### config.mk
export PLATFORM = ihp-sg13g2
export DESIGN_NAME = alcom_sched
export DESIGN_NICKNAME = d
export VERILOG_FILES = /design/src/rtl/alcom_sched.sv
export SDC_FILE = /design/constraint.sdc
export NUM_CORES = 1
export LEC_CHECK = 0
export BUFFER_PORTS_ARGS = -buffer_cell sg13g2_buf_2
export CAP_MARGIN = 20
export CORE_MARGIN = 17
export CORE_UTILIZATION = 40
export CTS_CLUSTER_DIAMETER = 60
export DETAILED_ROUTE_END_ITERATION = 12
export PLACE_DENSITY = 0.65
export SYNTH_ARGS = -nofsm -noshare
export SYNTH_HDL_FRONTEND = slang
export SYNTH_SLANG_ARGS = --single-unit
### constraint.sdc
create_clock -name clk -period 1.6 [get_ports clk]
set_input_delay 0.4 -clock clk [delete_from_list [all_inputs] [get_ports clk]]
set_output_delay 0.4 -clock clk [all_outputs]
set_load 0.02 [all_outputs]
### src/rtl/alcom_sched.sv
// alcom_sched: round-robin scheduler sharing one alcom decoder between NREQ requesters.
// Optional back-to-back burst grants are enabled with `define ALCOM_SCHED_BURST_EN.
module alcom_sched #(
  parameter int NREQ      = 4,
  parameter int HOLD_CYC  = 2,
  parameter int BURST_MAX = 4
) (
  input  logic                    clk,
  input  logic                    rst_n,
  input  logic [NREQ-1:0]         req_valid,
  input  logic [4*NREQ-1:0]       req_op,
  input  logic [4*NREQ-1:0]       req_sel,
  input  logic [NREQ-1:0]         req_en,
  output logic [NREQ-1:0]         req_ready,
  output logic [3:0]              dec_op,
  output logic [3:0]              dec_sel,
  output logic                    dec_en,
  output logic                    dec_active,
  output logic [$clog2(NREQ)-1:0] gnt_id,
  output logic                    done,
  output logic                    busy
);
  localparam int IW = $clog2(NREQ);

  if (HOLD_CYC < 1 || HOLD_CYC > 15) begin : g_bad_hold
    $error("alcom_sched: HOLD_CYC out of range 1..15");
  end
  if (BURST_MAX < 1 || BURST_MAX > 15) begin : g_bad_burst
    $error("alcom_sched: BURST_MAX out of range 1..15");
  end

  typedef enum logic [1:0] {S_IDLE, S_DRIVE, S_DONE} state_t;

  state_t          r_state, w_next;
  logic [IW-1:0]   r_last, r_gnt, w_winner, w_src, w_cand;
  logic [IW:0]     w_sum;
  logic            w_any, w_xfer;
  logic [NREQ-1:0] w_ready;
  logic [3:0]      r_cnt, r_op, r_sel, w_op, w_sel;
  logic            r_en, r_active, r_done, r_busy, w_en;
`ifdef ALCOM_SCHED_BURST_EN
  logic [3:0]      r_burst;
`endif

  // Descending scan so the last hit is the nearest requester after r_last.
  always_comb begin
    w_any    = 1'b0;
    w_winner = '0;
    w_sum    = '0;
    w_cand   = '0;
    for (int k = NREQ; k >= 1; k--) begin
      w_sum = {1'b0, r_last} + (IW+1)'(k);
      if (w_sum >= (IW+1)'(NREQ)) w_sum = w_sum - (IW+1)'(NREQ);
      w_cand = w_sum[IW-1:0];
      if (req_valid[w_cand]) begin
        w_any    = 1'b1;
        w_winner = w_cand;
      end
    end
  end

  always_comb begin
    w_ready = '0;
    if (r_state == S_IDLE && w_any) w_ready[w_winner] = 1'b1;
`ifdef ALCOM_SCHED_BURST_EN
    if (r_state == S_DONE && req_valid[r_last] && r_burst < 4'(BURST_MAX))
      w_ready[r_last] = 1'b1;
`endif
  end

  assign req_ready = w_ready;
  assign w_xfer    = |(req_valid & w_ready);
  assign w_src     = (r_state == S_IDLE) ? w_winner : r_last;

  always_comb begin
    w_op  = '0;
    w_sel = '0;
    w_en  = 1'b0;
    for (int i = 0; i < NREQ; i++) begin
      if (w_src == IW'(i)) begin
        w_op  = req_op[4*i +: 4];
        w_sel = req_sel[4*i +: 4];
        w_en  = req_en[i];
      end
    end
  end

  always_comb begin
    w_next = r_state;
    case (r_state)
      S_IDLE:  if (w_xfer) w_next = S_DRIVE;
      S_DRIVE: if (r_cnt == 4'd0) w_next = S_DONE;
      S_DONE:  w_next = w_xfer ? S_DRIVE : S_IDLE;
      default: w_next = S_IDLE;
    endcase
  end

  always_ff @(posedge clk or negedge rst_n) begin
    if (!rst_n) begin
      r_state  <= S_IDLE;
      r_last   <= IW'(NREQ-1);
      r_gnt    <= '0;
      r_cnt    <= '0;
      r_op     <= '0;
      r_sel    <= '0;
      r_en     <= 1'b0;
      r_active <= 1'b0;
      r_done   <= 1'b0;
      r_busy   <= 1'b0;
    end else begin
      r_state <= w_next;
      r_done  <= (w_next == S_DONE);
      r_busy  <= (w_next != S_IDLE);
      if (w_xfer) begin
        r_op     <= w_op;
        r_sel    <= w_sel;
        r_en     <= w_en;
        r_active <= 1'b1;
        r_cnt    <= 4'(HOLD_CYC-1);
        r_gnt    <= w_src;
        r_last   <= w_src;
      end else if (r_state == S_DRIVE) begin
        if (r_cnt == 4'd0) begin
          r_op     <= '0;
          r_sel    <= '0;
          r_en     <= 1'b0;
          r_active <= 1'b0;
        end else begin
          r_cnt <= r_cnt - 4'd1;
        end
      end
    end
  end

`ifdef ALCOM_SCHED_BURST_EN
  // Burst count restarts at 1 on every round-robin grant.
  always_ff @(posedge clk or negedge rst_n) begin
    if (!rst_n) r_burst <= '0;
    else if (w_xfer) r_burst <= (r_state == S_IDLE) ? 4'd1 : r_burst + 4'd1;
  end
`endif

  assign dec_op     = r_op;
  assign dec_sel    = r_sel;
  assign dec_en     = r_en;
  assign dec_active = r_active;
  assign gnt_id     = r_gnt;
  assign done       = r_done;
  assign busy       = r_busy;
endmodule

==> results.md, run 1 <==
* First-pass GRT wire length at 8.24 mm
* Global route total overflow at 0
* CTS tree: done
* CP peak stage delay at around 0.21 ns
* Crit-path cells: buf_2, a21oi_1, a221oi_1, and2_2, nor2b_1, buf_2
* # nets final at 260
* Post-DRT Antenna Nets at 0
* Power per cell area at roughly 830 nW/um^2
* Count of input and output buffers at ~60
* Clock sinks at 21
* Routability cong. at between 0.5 and 0.6
* Most frequent cells in the layout: 62 x buf_2, 21 x nand2_1, 21 x dfrbpq_1
* DIE WIDTH at 109 um
* Syn nets at roughly 180
* Max-fanout violation count at 0
* Die area at between 10000 and 15000 sq um
* CP Capture Type: output port
* 1st-iter DRT viols at between 60 and 70
* Num rows at 19
* Yosys top cell area share at a little under half
* Hold WS at 0.289 ns
* Core area at roughly 5400 sq um
* First-pass DRT Iterations at 4
* DP Area at between 2000 and 3000 sq um
* Seq cells post-synth at 21
* Largest net degree at the start of global routing at 9
* Setup violators final at 0
* Area Overhead vs Synth at 29.6%
* RR Startpoint: r_last[0]
* TritonCTS Buffers at 5
* Status: complete, no violations
* Avg WL per Cell at 24.7 um
* Final hold violation count at 0
* CTS H-tree depth at 2
* Final WL at roughly 5.4 mm
* Critical Path Source: req_valid[3]
* Clock network latency to the later pin of the worst-skew pair at 0.20 ns
* Mux cell area share after synthesis at about 9%
* GRT Util Overall at under 10%
* Post-synthesis cell type with the largest combined area: dfrbpq_1
* Tcrit/Tclk final at a little over nine tenths
* Crit-path most repeated cell: buf_2
* Clk_skew at 0.00709 ns
* MaxCap Viol Count at 0
* Final min period at about 1.6 ns
* Slew at the pin with the worst max-slew slack at approximately 0.24 ns
* RSZ-0062 raised after global routing: yes
* Area fraction in compound gates after synthesis at between 10% and 20%
* Req. time, crit path at between 1 and 1.5 ns
* Arrival @ worst endpoint at around 1.2 ns
* Leak at 165 nW
* Cell variety after synth at 24
* Layout cell share with drive strength beyond 1 at a little under two fifths
* Via count at approximately 1300
* Clock-pin slew on the worst setup and hold paths at 0.05 ns
* Post-synthesis simple-gate area fraction at 25.9%
* Max frequency at 640 MHz
* Antenna cells at 0
* Hpwl dp at ~4.4 mm
* Hold Crit Class: flop to flop
* Hold Startpoint: dec_op[3]
* Synth area leaders: dfrbpq_1 45%, nand2_1 6.7%, buf_8 5.2%
* Remaining DRCs at 0
* Number of global-route vias before repair at ~1300
* Clock Path Buffers at 2
* Slew HR at 90.3%
* Chip height at between 100 and 150 um
* Register area share after synthesis at roughly 45%
* Initial antenna violation count at 0
* Hold_buf cts at 0
* Syn Inst Count at between 100 and 150
* Yosys warning total at 1
* Tapcells inserted at 0
* Critical Path Start Type: primary input
* Post-Syn Area at 2270 sq um
* # IOs at 60
* Starting density of the core at a little over two fifths
* Avg Vias per Cell at roughly 5.8
* Slowest CP cell: a221oi_1
* Largest family of logic cells by synthesized area: simple AND/OR/NAND/NOR gates
* Mapped Avg Cell Area at roughly 17 sq um
* VDD IR-drop max at 7.47 mV
* Slew Limit Fails at 0
* Final instance area at 2940 sq um
* CP max FO at 6
* Commonest non-fill, non-tap cell in the layout: buf_2
* Xor-xnor portion of the synthesized cell area at 0%
* Clk root buf: buf_4
* Setup CP Type: primary input to output port
-- worst max-delay path, delay by kind of cell --
family	cells	cell delay [ns]
compound gates	2	0.29
buf+inv	2	0.20
simple gates	2	0.27
-- synthesized netlist by cell type, drive strengths merged --
| master | instances |
|---|---|
| mux2 | 11 |
| or2 | 3 |
| nor4 | 1 |
| buf | 7 |
| nand2b | 6 |
| nor2 | 11 |
| a221oi | 2 |
| a21o | 1 |
| o21ai | 10 |
| dfrbpq | 21 |
| nand2 | 21 |
| a21oi | 4 |
| nand3b | 4 |
| a22oi | 10 |
| nor2b | 3 |
| and2 | 4 |
| nand3 | 12 |
| inv | 4 |
| nor3 | 2 |
-- worst paths after layout --
kind,endpoint,slack [ns],cells past startpoint
setup / recovery,req_ready[3],0.04,6
hold / removal,dec_op[3],0.29,2
hold reg to reg,dec_op[3],0.29,2
setup reg to reg,dec_op[0],0.13,8
min in group asynchronous,r_last[0],0.45,1
max in group asynchronous,dec_sel[3],0.83,2
-- final cells by class --
cell class | instances | area (sq um)
multi-input combinational | 105 | 1090
inverter | 4 | 21.8
fill | 334 | 2430
timing repair buffer | 81 | 717
sequential | 21 | 1030
clock buffer | 5 | 72.6
clock inverter | 3 | 16.3
-- kinds of logic after synthesis --
kind of cell | count (synthesis)
AND/OR/NAND/NOR | 67
multiplexers | 11
buffers and inverters | 11
AO/OA/AOI/OAI | 27
flip-flops | 21
-- state kept, by name, summed over array words and instances, names as in the netlist --
| signal | cells |
|---|---|
| dec_op | 4 |
| dec_sel | 4 |
| r_cnt | 4 |
| gnt_id | 2 |
| r_last | 2 |
| busy | 1 |
| dec_active | 1 |
| dec_en | 1 |
| done | 1 |
| r_state | 1 |
-- routing by layer --
| layer | global-route usage [%] | up-vias | wire (um) |
|---|---|---|---|
| Metal5 | 0 | - | 0 |
| Metal4 | 0 | 0 | 108 |
| Metal3 | 10.5 | 39 | 2640 |
| Metal2 | 15.3 | 579 | 2670 |
| Metal1 | - | 659 | - |
-- metrics by stage --
stage               util [%]  instances  power, W  setup TNS [ns]  setup slack [ns]
floorplan                  -        137   0.00192               0            0.0225
global placement        52.0        207   0.00215         -0.0512           -0.0223
detailed placement      52.0        207   0.00219          -0.231           -0.0918
CTS                     53.8        215   0.00243               0            0.0125
global route            54.7        219   0.00260         -0.0215           -0.0167
finish                  54.7        219   0.00245               0            0.0381
-- timing repair --
item,in CTS,in global routing
endpoints found under the setup margin,2,4
pin swaps,0,3
setup buffers,0,4
resized for setup,1,3
-- power breakdown --
| group | switching, W | internal [W] |
|---|---|---|
| sequential | 0.0000767 | 0.00102 |
| clock | 0.000126 | 0.000121 |
| combinational | 0.000613 | 0.000492 |
Note: power is estimated with default switching activity, not from simulation.
==> run 2: changes to the inputs <==
--- a/config.mk
+++ b/config.mk
@@ -8,10 +8,10 @@
 export BUFFER_PORTS_ARGS = -buffer_cell sg13g2_buf_2
 export CAP_MARGIN = 20
 export CORE_MARGIN = 17
-export CORE_UTILIZATION = 40
+export CORE_UTILIZATION = 49
 export CTS_CLUSTER_DIAMETER = 60
 export DETAILED_ROUTE_END_ITERATION = 12
-export PLACE_DENSITY = 0.65
+export PLACE_DENSITY = 0.78
 export SYNTH_ARGS = -nofsm -noshare
 export SYNTH_HDL_FRONTEND = slang
 export SYNTH_SLANG_ARGS = --single-unit
==> results.md, run 2 (same netlist as run 1, synthesis figures left out) <==
* Clk_skew at 0.00553 ns (was 0.00709 ns)
* Setup CP Type: primary input to output port (unchanged)
* GRT Util Overall at 7.26% (was 6.31%)
* Hpwl dp at 4.47 mm (was 4.44 mm)
* Remaining DRCs at 0 (unchanged)
* # IOs at 60 (unchanged)
* Final WL at 5.49 mm (was 5.42 mm)
* Clk root buf: buf_2 (was buf_4)
* Leak at 103 nW (was 165 nW)
* Layout cell share with drive strength beyond 1 at 37.7% (was 37.0%)
* Global route total overflow at 0 (unchanged)
* MaxCap Viol Count at 0 (unchanged)
* CP Capture Type: output port (unchanged)
* Die area at 10400 sq um (was 12000 sq um)
* Slowest CP cell: a221oi_1 (unchanged)
* Core area at 4350 sq um (was 5380 sq um)
* Commonest non-fill, non-tap cell in the layout: buf_2 (unchanged)
* Initial antenna violation count at 0 (unchanged)
* TritonCTS Buffers at 5 (unchanged)
* Post-DRT Antenna Nets at 0 (unchanged)
* Slew HR at 92.4% (was 90.3%)
* Count of input and output buffers at 59 (unchanged)
* Crit-path most repeated cell: buf_16 (was buf_2)
* Critical Path Start Type: primary input (unchanged)
* Tcrit/Tclk final at 97.4% (was 97.6%)
* Hold Crit Class: flop to flop (unchanged)
* Most frequent cells in the layout: 64 x buf_2, 21 x nand2_1, 21 x dfrbpq_1 (was 62 x buf_2, 21 x nand2_1, 21 x dfrbpq_1)
* Crit-path cells: buf_16, buf_16, or2_2, a221oi_1, buf_2, and2_2, buf_8 (was buf_2, a21oi_1, a221oi_1, and2_2, nor2b_1, buf_2)
* Tot Pwr at 0.00242 W (was 0.00245 W)
* CP max FO at 6 (unchanged)
* VDD IR-drop max at 10.5 mV (was 7.47 mV)
* 1st-iter DRT viols at 116 (was 66)
* Clock sinks at 21 (unchanged)
* Clock-pin slew on the worst setup and hold paths at 0.06 ns (was 0.05 ns)
* Tapcells inserted at 0 (unchanged)
* Number of global-route vias before repair at 1281 (was 1280)
* CTS tree: done (unchanged)
* Final min period at 1.56 ns (about the same)
* Setup violators final at 0 (unchanged)
* Clock Path Buffers at 2 (unchanged)
* Status: complete, no violations (unchanged)
* Power per cell area at 802 nW/um^2 (was 831 nW/um^2)
* CP peak stage delay at 0.16 ns (was 0.21 ns)
* Arrival @ worst endpoint at 1.16 ns (about the same)
* First-pass GRT wire length at 8.17 mm (was 8.24 mm)
* Req. time, crit path at 1.20 ns (about the same)
* Avg Vias per Cell at 5.60 (was 5.83)
* Avg WL per Cell at 25.0 um (was 24.7 um)
* CTS H-tree depth at 2 (unchanged)
* Dpl ws at -0.0473 ns (was -0.0918 ns)
* Max frequency at 641 MHz (was 640 MHz)
* Starting density of the core at 52.2% (was 42.2%)
* Final hold violation count at 0 (unchanged)
* Via count at 1231 (was 1277)
* Area Overhead vs Synth at 32.7% (was 29.6%)
* Slew at the pin with the worst max-slew slack at 0.191 ns (was 0.243 ns)
* Max-fanout violation count at 0 (unchanged)
* # nets final at 261 (was 260)
* Sum Neg Setup Slack at 0 ns (unchanged)
* Hold WS at 0.298 ns (was 0.289 ns)
* Clock network latency to the later pin of the worst-skew pair at 0.20 ns (about the same)
* First-pass DRT Iterations at 4 (unchanged)
* Chip height at 102 um (was 109 um)
* Num rows at 17 (was 19)
* DIE WIDTH at 102 um (was 109 um)
* Util after Layout at 69.3% (was 54.7%)
* Largest net degree at the start of global routing at 9 (unchanged)
* RSZ-0062 raised after global routing: yes (unchanged)
* Post-route setup slack at 0.0410 ns (was 0.0381 ns)
* Slew Limit Fails at 0 (unchanged)
* Routability cong. at 0.615 (was 0.541)
* Antenna cells at 0 (unchanged)
run 2: cell types whose count changed in the layout (fill, tap and decap cells not counted):
cell	before	now
and2_2	1	3
buf_1	18	19
buf_8	1	2
buf_4	5	0
buf_16	0	2
and2_1	3	1
buf_2	62	64
run 2: repair_timing:
action                     in CTS  in global routing
resized for setup               4                  8
setup endpoints to repair       3                  4
setup buffers                   1                  3
hold buffers                    0                  0
pin swaps                       1                  5
hold endpoints to repair        0                  0
cloned                          0                  0
run 2: area by class of cell:
type | instances | area, sq um
fill | 223 | 1340
multi-input combinational | 105 | 1090
sequential | 21 | 1030
timing repair buffer | 82 | 811
clock buffer | 5 | 45.4
inverter | 4 | 21.8
clock inverter | 3 | 16.3
run 2: where the power goes:
group | switching, W | total (W) | internal [W]
clock | 0.000116 | 0.000185 | 0.0000681
combinational | 0.000622 | 0.00114 | 0.000517
sequential | 0.0000810 | 0.00109 | 0.00101
total | 0.000819 | 0.00242 | 0.00160
run 2: worst max-delay path, delay by kind of cell:
family	cells	cell delay [ns]
buffers and inverters	4	0.36
AO/OA/AOI/OAI	1	0.16
AND/OR/NAND/NOR	2	0.25
run 2: through the flow:
step                      cells  area, sq um
after floorplan             137         2270
after global placement      208         2800
after detailed placement    208         2800
after CTS                   217         2900
after global routing        220         3010
final                       220         3010
run 2: final timing paths:
| kind | startpoint | slack (ns) | cells past startpoint | to |
|---|---|---|---|---|
| worst max-delay path | req_valid[1] | 0.04 | 7 | req_ready[0] |
| worst min-delay path | r_cnt[3] | 0.30 | 2 | r_cnt[3] |
| worst max register to register | r_last[0] | 0.18 | 8 | dec_sel[2] |
| worst min register to register | r_cnt[3] | 0.30 | 2 | r_cnt[3] |
| max in group asynchronous | rst_n | 0.90 | 2 | dec_sel[3] |
| min in group asynchronous | rst_n | 0.44 | 1 | gnt_id[0] |
run 2: per-layer routing:
layer	wire, um	track usage (%)
Metal2	3030	19.3
Metal3	2280	10.8
Metal4	173	0.0934
Metal5	0	0
==> run 3: changes to the inputs <==
--- a/config.mk
+++ b/config.mk
@@ -8,10 +8,11 @@
 export BUFFER_PORTS_ARGS = -buffer_cell sg13g2_buf_2
 export CAP_MARGIN = 20
 export CORE_MARGIN = 17
-export CORE_UTILIZATION = 49
-export CTS_CLUSTER_DIAMETER = 60
+export CORE_UTILIZATION = 45
+export CTS_CLUSTER_DIAMETER = 200
 export DETAILED_ROUTE_END_ITERATION = 12
-export PLACE_DENSITY = 0.78
+export MAX_ROUTING_LAYER = Metal4
+export PLACE_DENSITY = 0.73
 export SYNTH_ARGS = -nofsm -noshare
 export SYNTH_HDL_FRONTEND = slang
 export SYNTH_SLANG_ARGS = --single-unit
==> results.md, run 3 (same netlist as run 1, synthesis figures left out) <==
* Routability cong. at 0.731 (was 0.615)
* First-pass GRT wire length at 8.20 mm (was 8.17 mm)
* Leak at 133 nW (was 103 nW)
* Largest net degree at the start of global routing at 9 (unchanged)
* CP Capture Type: output port (unchanged)
* Switch Pwr at 0.000833 W (was 0.000819 W)
* Avg WL per Cell at 24.8 um (was 25.0 um)
* Hpwl dp at 4.36 mm (was 4.47 mm)
* Layout cell share with drive strength beyond 1 at 38.4% (was 37.7%)
* CTS tree: done (unchanged)
* Tot Pwr at 0.00248 W (was 0.00242 W)
* Slew at the pin with the worst max-slew slack at 0.222 ns (was 0.191 ns)
* Power per cell area at 841 nW/um^2 (was 802 nW/um^2)
* GRT Util Overall at 9.55% (was 7.26%)
* MaxCap Viol Count at 0 (unchanged)
* Hold WS at 0.291 ns (was 0.298 ns)
* Crit-path most repeated cell: buf_2 (was buf_16)
* # fillers at 266 (was 223)
* Num rows at 18 (was 17)
* Via count at 1214 (was 1231)
* Slew Limit Fails at 0 (unchanged)
* 1st-iter DRT viols at 79 (was 116)
* TritonCTS Buffers at 5 (unchanged)
* Non-filler cells, final at 216 (was 220)
* Global route total overflow at 0 (unchanged)
* # nets final at 257 (was 261)
* Max-fanout violation count at 0 (unchanged)
* Clock sinks at 21 (unchanged)
* VDD IR-drop max at 9.62 mV (was 10.5 mV)
* Tcrit/Tclk final at 97.5% (was 97.4%)
* GRT Metal4 Usage at 0% (was 0.0934%)
* DIE WIDTH at 105 um (was 102 um)
* Avg Vias per Cell at 5.62 (was 5.60)
* P_int at 0.00165 W (was 0.00160 W)
* Area Overhead vs Synth at 30.0% (was 32.7%)
* Dpl ws at -0.0434 ns (was -0.0473 ns)
* First-pass DRT Iterations at 4 (unchanged)
* Number of global-route vias before repair at 1246 (was 1281)
* Commonest non-fill, non-tap cell in the layout: buf_2 (unchanged)
* Most frequent cells in the layout: 59 x buf_2, 21 x nand2_1, 21 x dfrbpq_1 (was 64 x buf_2, 21 x nand2_1, 21 x dfrbpq_1)
* Clock Power Share at 9.7% (was 7.6%)
* Clk root buf: buf_4 (was buf_2)
* Initial antenna violation count at 0 (unchanged)
* Clock-pin slew on the worst setup and hold paths at 0.04 ns (was 0.06 ns)
* Crit-path cells: buf_2, or2_2, a221oi_1, buf_2, and2_2, buf_8 (was buf_16, buf_16, or2_2, a221oi_1, buf_2, and2_2, buf_8)
* Final WL at 5.36 mm (was 5.49 mm)
* CP max FO at 6 (unchanged)
* Sequential power share at 44.2% (was 45.3%)
* DP Cell Count at 206 (was 208)
* Final min period at 1.56 ns (about the same)
* # IOs at 60 (unchanged)
* Util after Layout at 61.5% (was 69.3%)
* Setup CP Type: primary input to output port (unchanged)
* GRT busiest layer: Metal2 (unchanged)
* Max frequency at 641 MHz (about the same)
* Arrival @ worst endpoint at 1.16 ns (about the same)
* Metal2 GRT Util at 16.4% (was 19.3%)
* Slowest CP cell: a221oi_1 (unchanged)
* Die area at 11000 sq um (was 10400 sq um)
* Final hold violation count at 0 (unchanged)
* Slew HR at 91.1% (was 92.4%)
* Post-route setup slack at 0.0399 ns (was 0.0410 ns)
* Antenna cells at 0 (unchanged)
* CP peak stage delay at 0.17 ns (was 0.16 ns)
* CTS H-tree depth at 2 (unchanged)
* Setup violators final at 0 (unchanged)
* Post-DRT Antenna Nets at 0 (unchanged)
* Req. time, crit path at 1.20 ns (about the same)
* Count of input and output buffers at 59 (unchanged)
* Chip height at 105 um (was 102 um)
* Comb pwr share at 46.1% (was 47.1%)
* Clock Path Buffers at 2 (unchanged)
* Core area at 4800 sq um (was 4350 sq um)
* Starting density of the core at 47.3% (was 52.2%)
* Sw frac at 33.6% (was 33.9%)
* Clock network latency to the later pin of the worst-skew pair at 0.19 ns (was 0.20 ns)
* Hold Crit Class: flop to flop (unchanged)
* Remaining DRCs at 0 (unchanged)
* Status: complete, no violations (unchanged)
* Tapcells inserted at 0 (unchanged)
* Metal3 Resource Use GR at 11.6% (was 10.8%)
* Critical Path Start Type: primary input (unchanged)
* Clk_skew at 0.00414 ns (was 0.00553 ns)
run 3: through the flow:
| stage | area (sq um) | TNS, ns |
|---|---|---|
| after floorplan | 2270 | 0 |
| after global routing | 2950 | -0.00361 |
| final | 2950 | 0 |
| after CTS | 2880 | 0 |
| after detailed placement | 2790 | -0.0620 |
| after global placement | 2790 | 0 |
run 3: cell type report:
cell class | instances | area [sq um] | area share (%)
clock buffer | 5 | 72.6 | 2.46
clock inverter | 3 | 16.3 | 0.553
inverter | 4 | 21.8 | 0.738
multi-input combinational | 105 | 1090 | 36.9
sequential | 21 | 1030 | 34.8
timing repair buffer | 78 | 722 | 24.5
run 3: power groups by stage:
stage,clock (W),sequential [W],combinational [W]
final,0.000241,0.00110,0.00114
after global routing,0.000274,0.00112,0.00125
after CTS,0.000248,0.00110,0.00110
after detailed placement,0,0.00110,0.00109
after global placement,0,0.00110,0.00106
after floorplan,0,0.00118,0.000745
run 3: worst max-delay path: cells and delay by family:
kind | cells | cell delay, ns
simple gates | 2 | 0.27
compound gates | 1 | 0.17
buf+inv | 3 | 0.32
run 3: routing by layer:
metal / wire, um / share of wire [%] / up-vias
Metal2: 2590 / 48 / 539
Metal5: 0 / 0 / -
Metal3: 2670 / 50 / 23
Metal4: 98 / 1.8 / 0
Metal1: - / - / 652
run 3: path summary, 6_finish.rpt:
kind,start,endpoint,slack (ns),depth (start not counted)
max in group asynchronous,rst_n,busy,0.86,2
setup reg to reg,r_last[0],dec_sel[2],0.18,8
hold reg to reg,dec_sel[1],dec_sel[1],0.29,2
hold / removal,dec_sel[1],dec_sel[1],0.29,2
setup / recovery,req_valid[3],req_ready[2],0.04,6
min in group asynchronous,rst_n,gnt_id[1],0.45,1
run 3: what timing repair did:
item,in CTS,in global routing
gates resized for setup,1,7
pin swaps,0,4
cloned,0,0
hold buffers,0,0
setup buffers,0,2
endpoints found under the setup margin,2,4
hold endpoints to repair,0,0
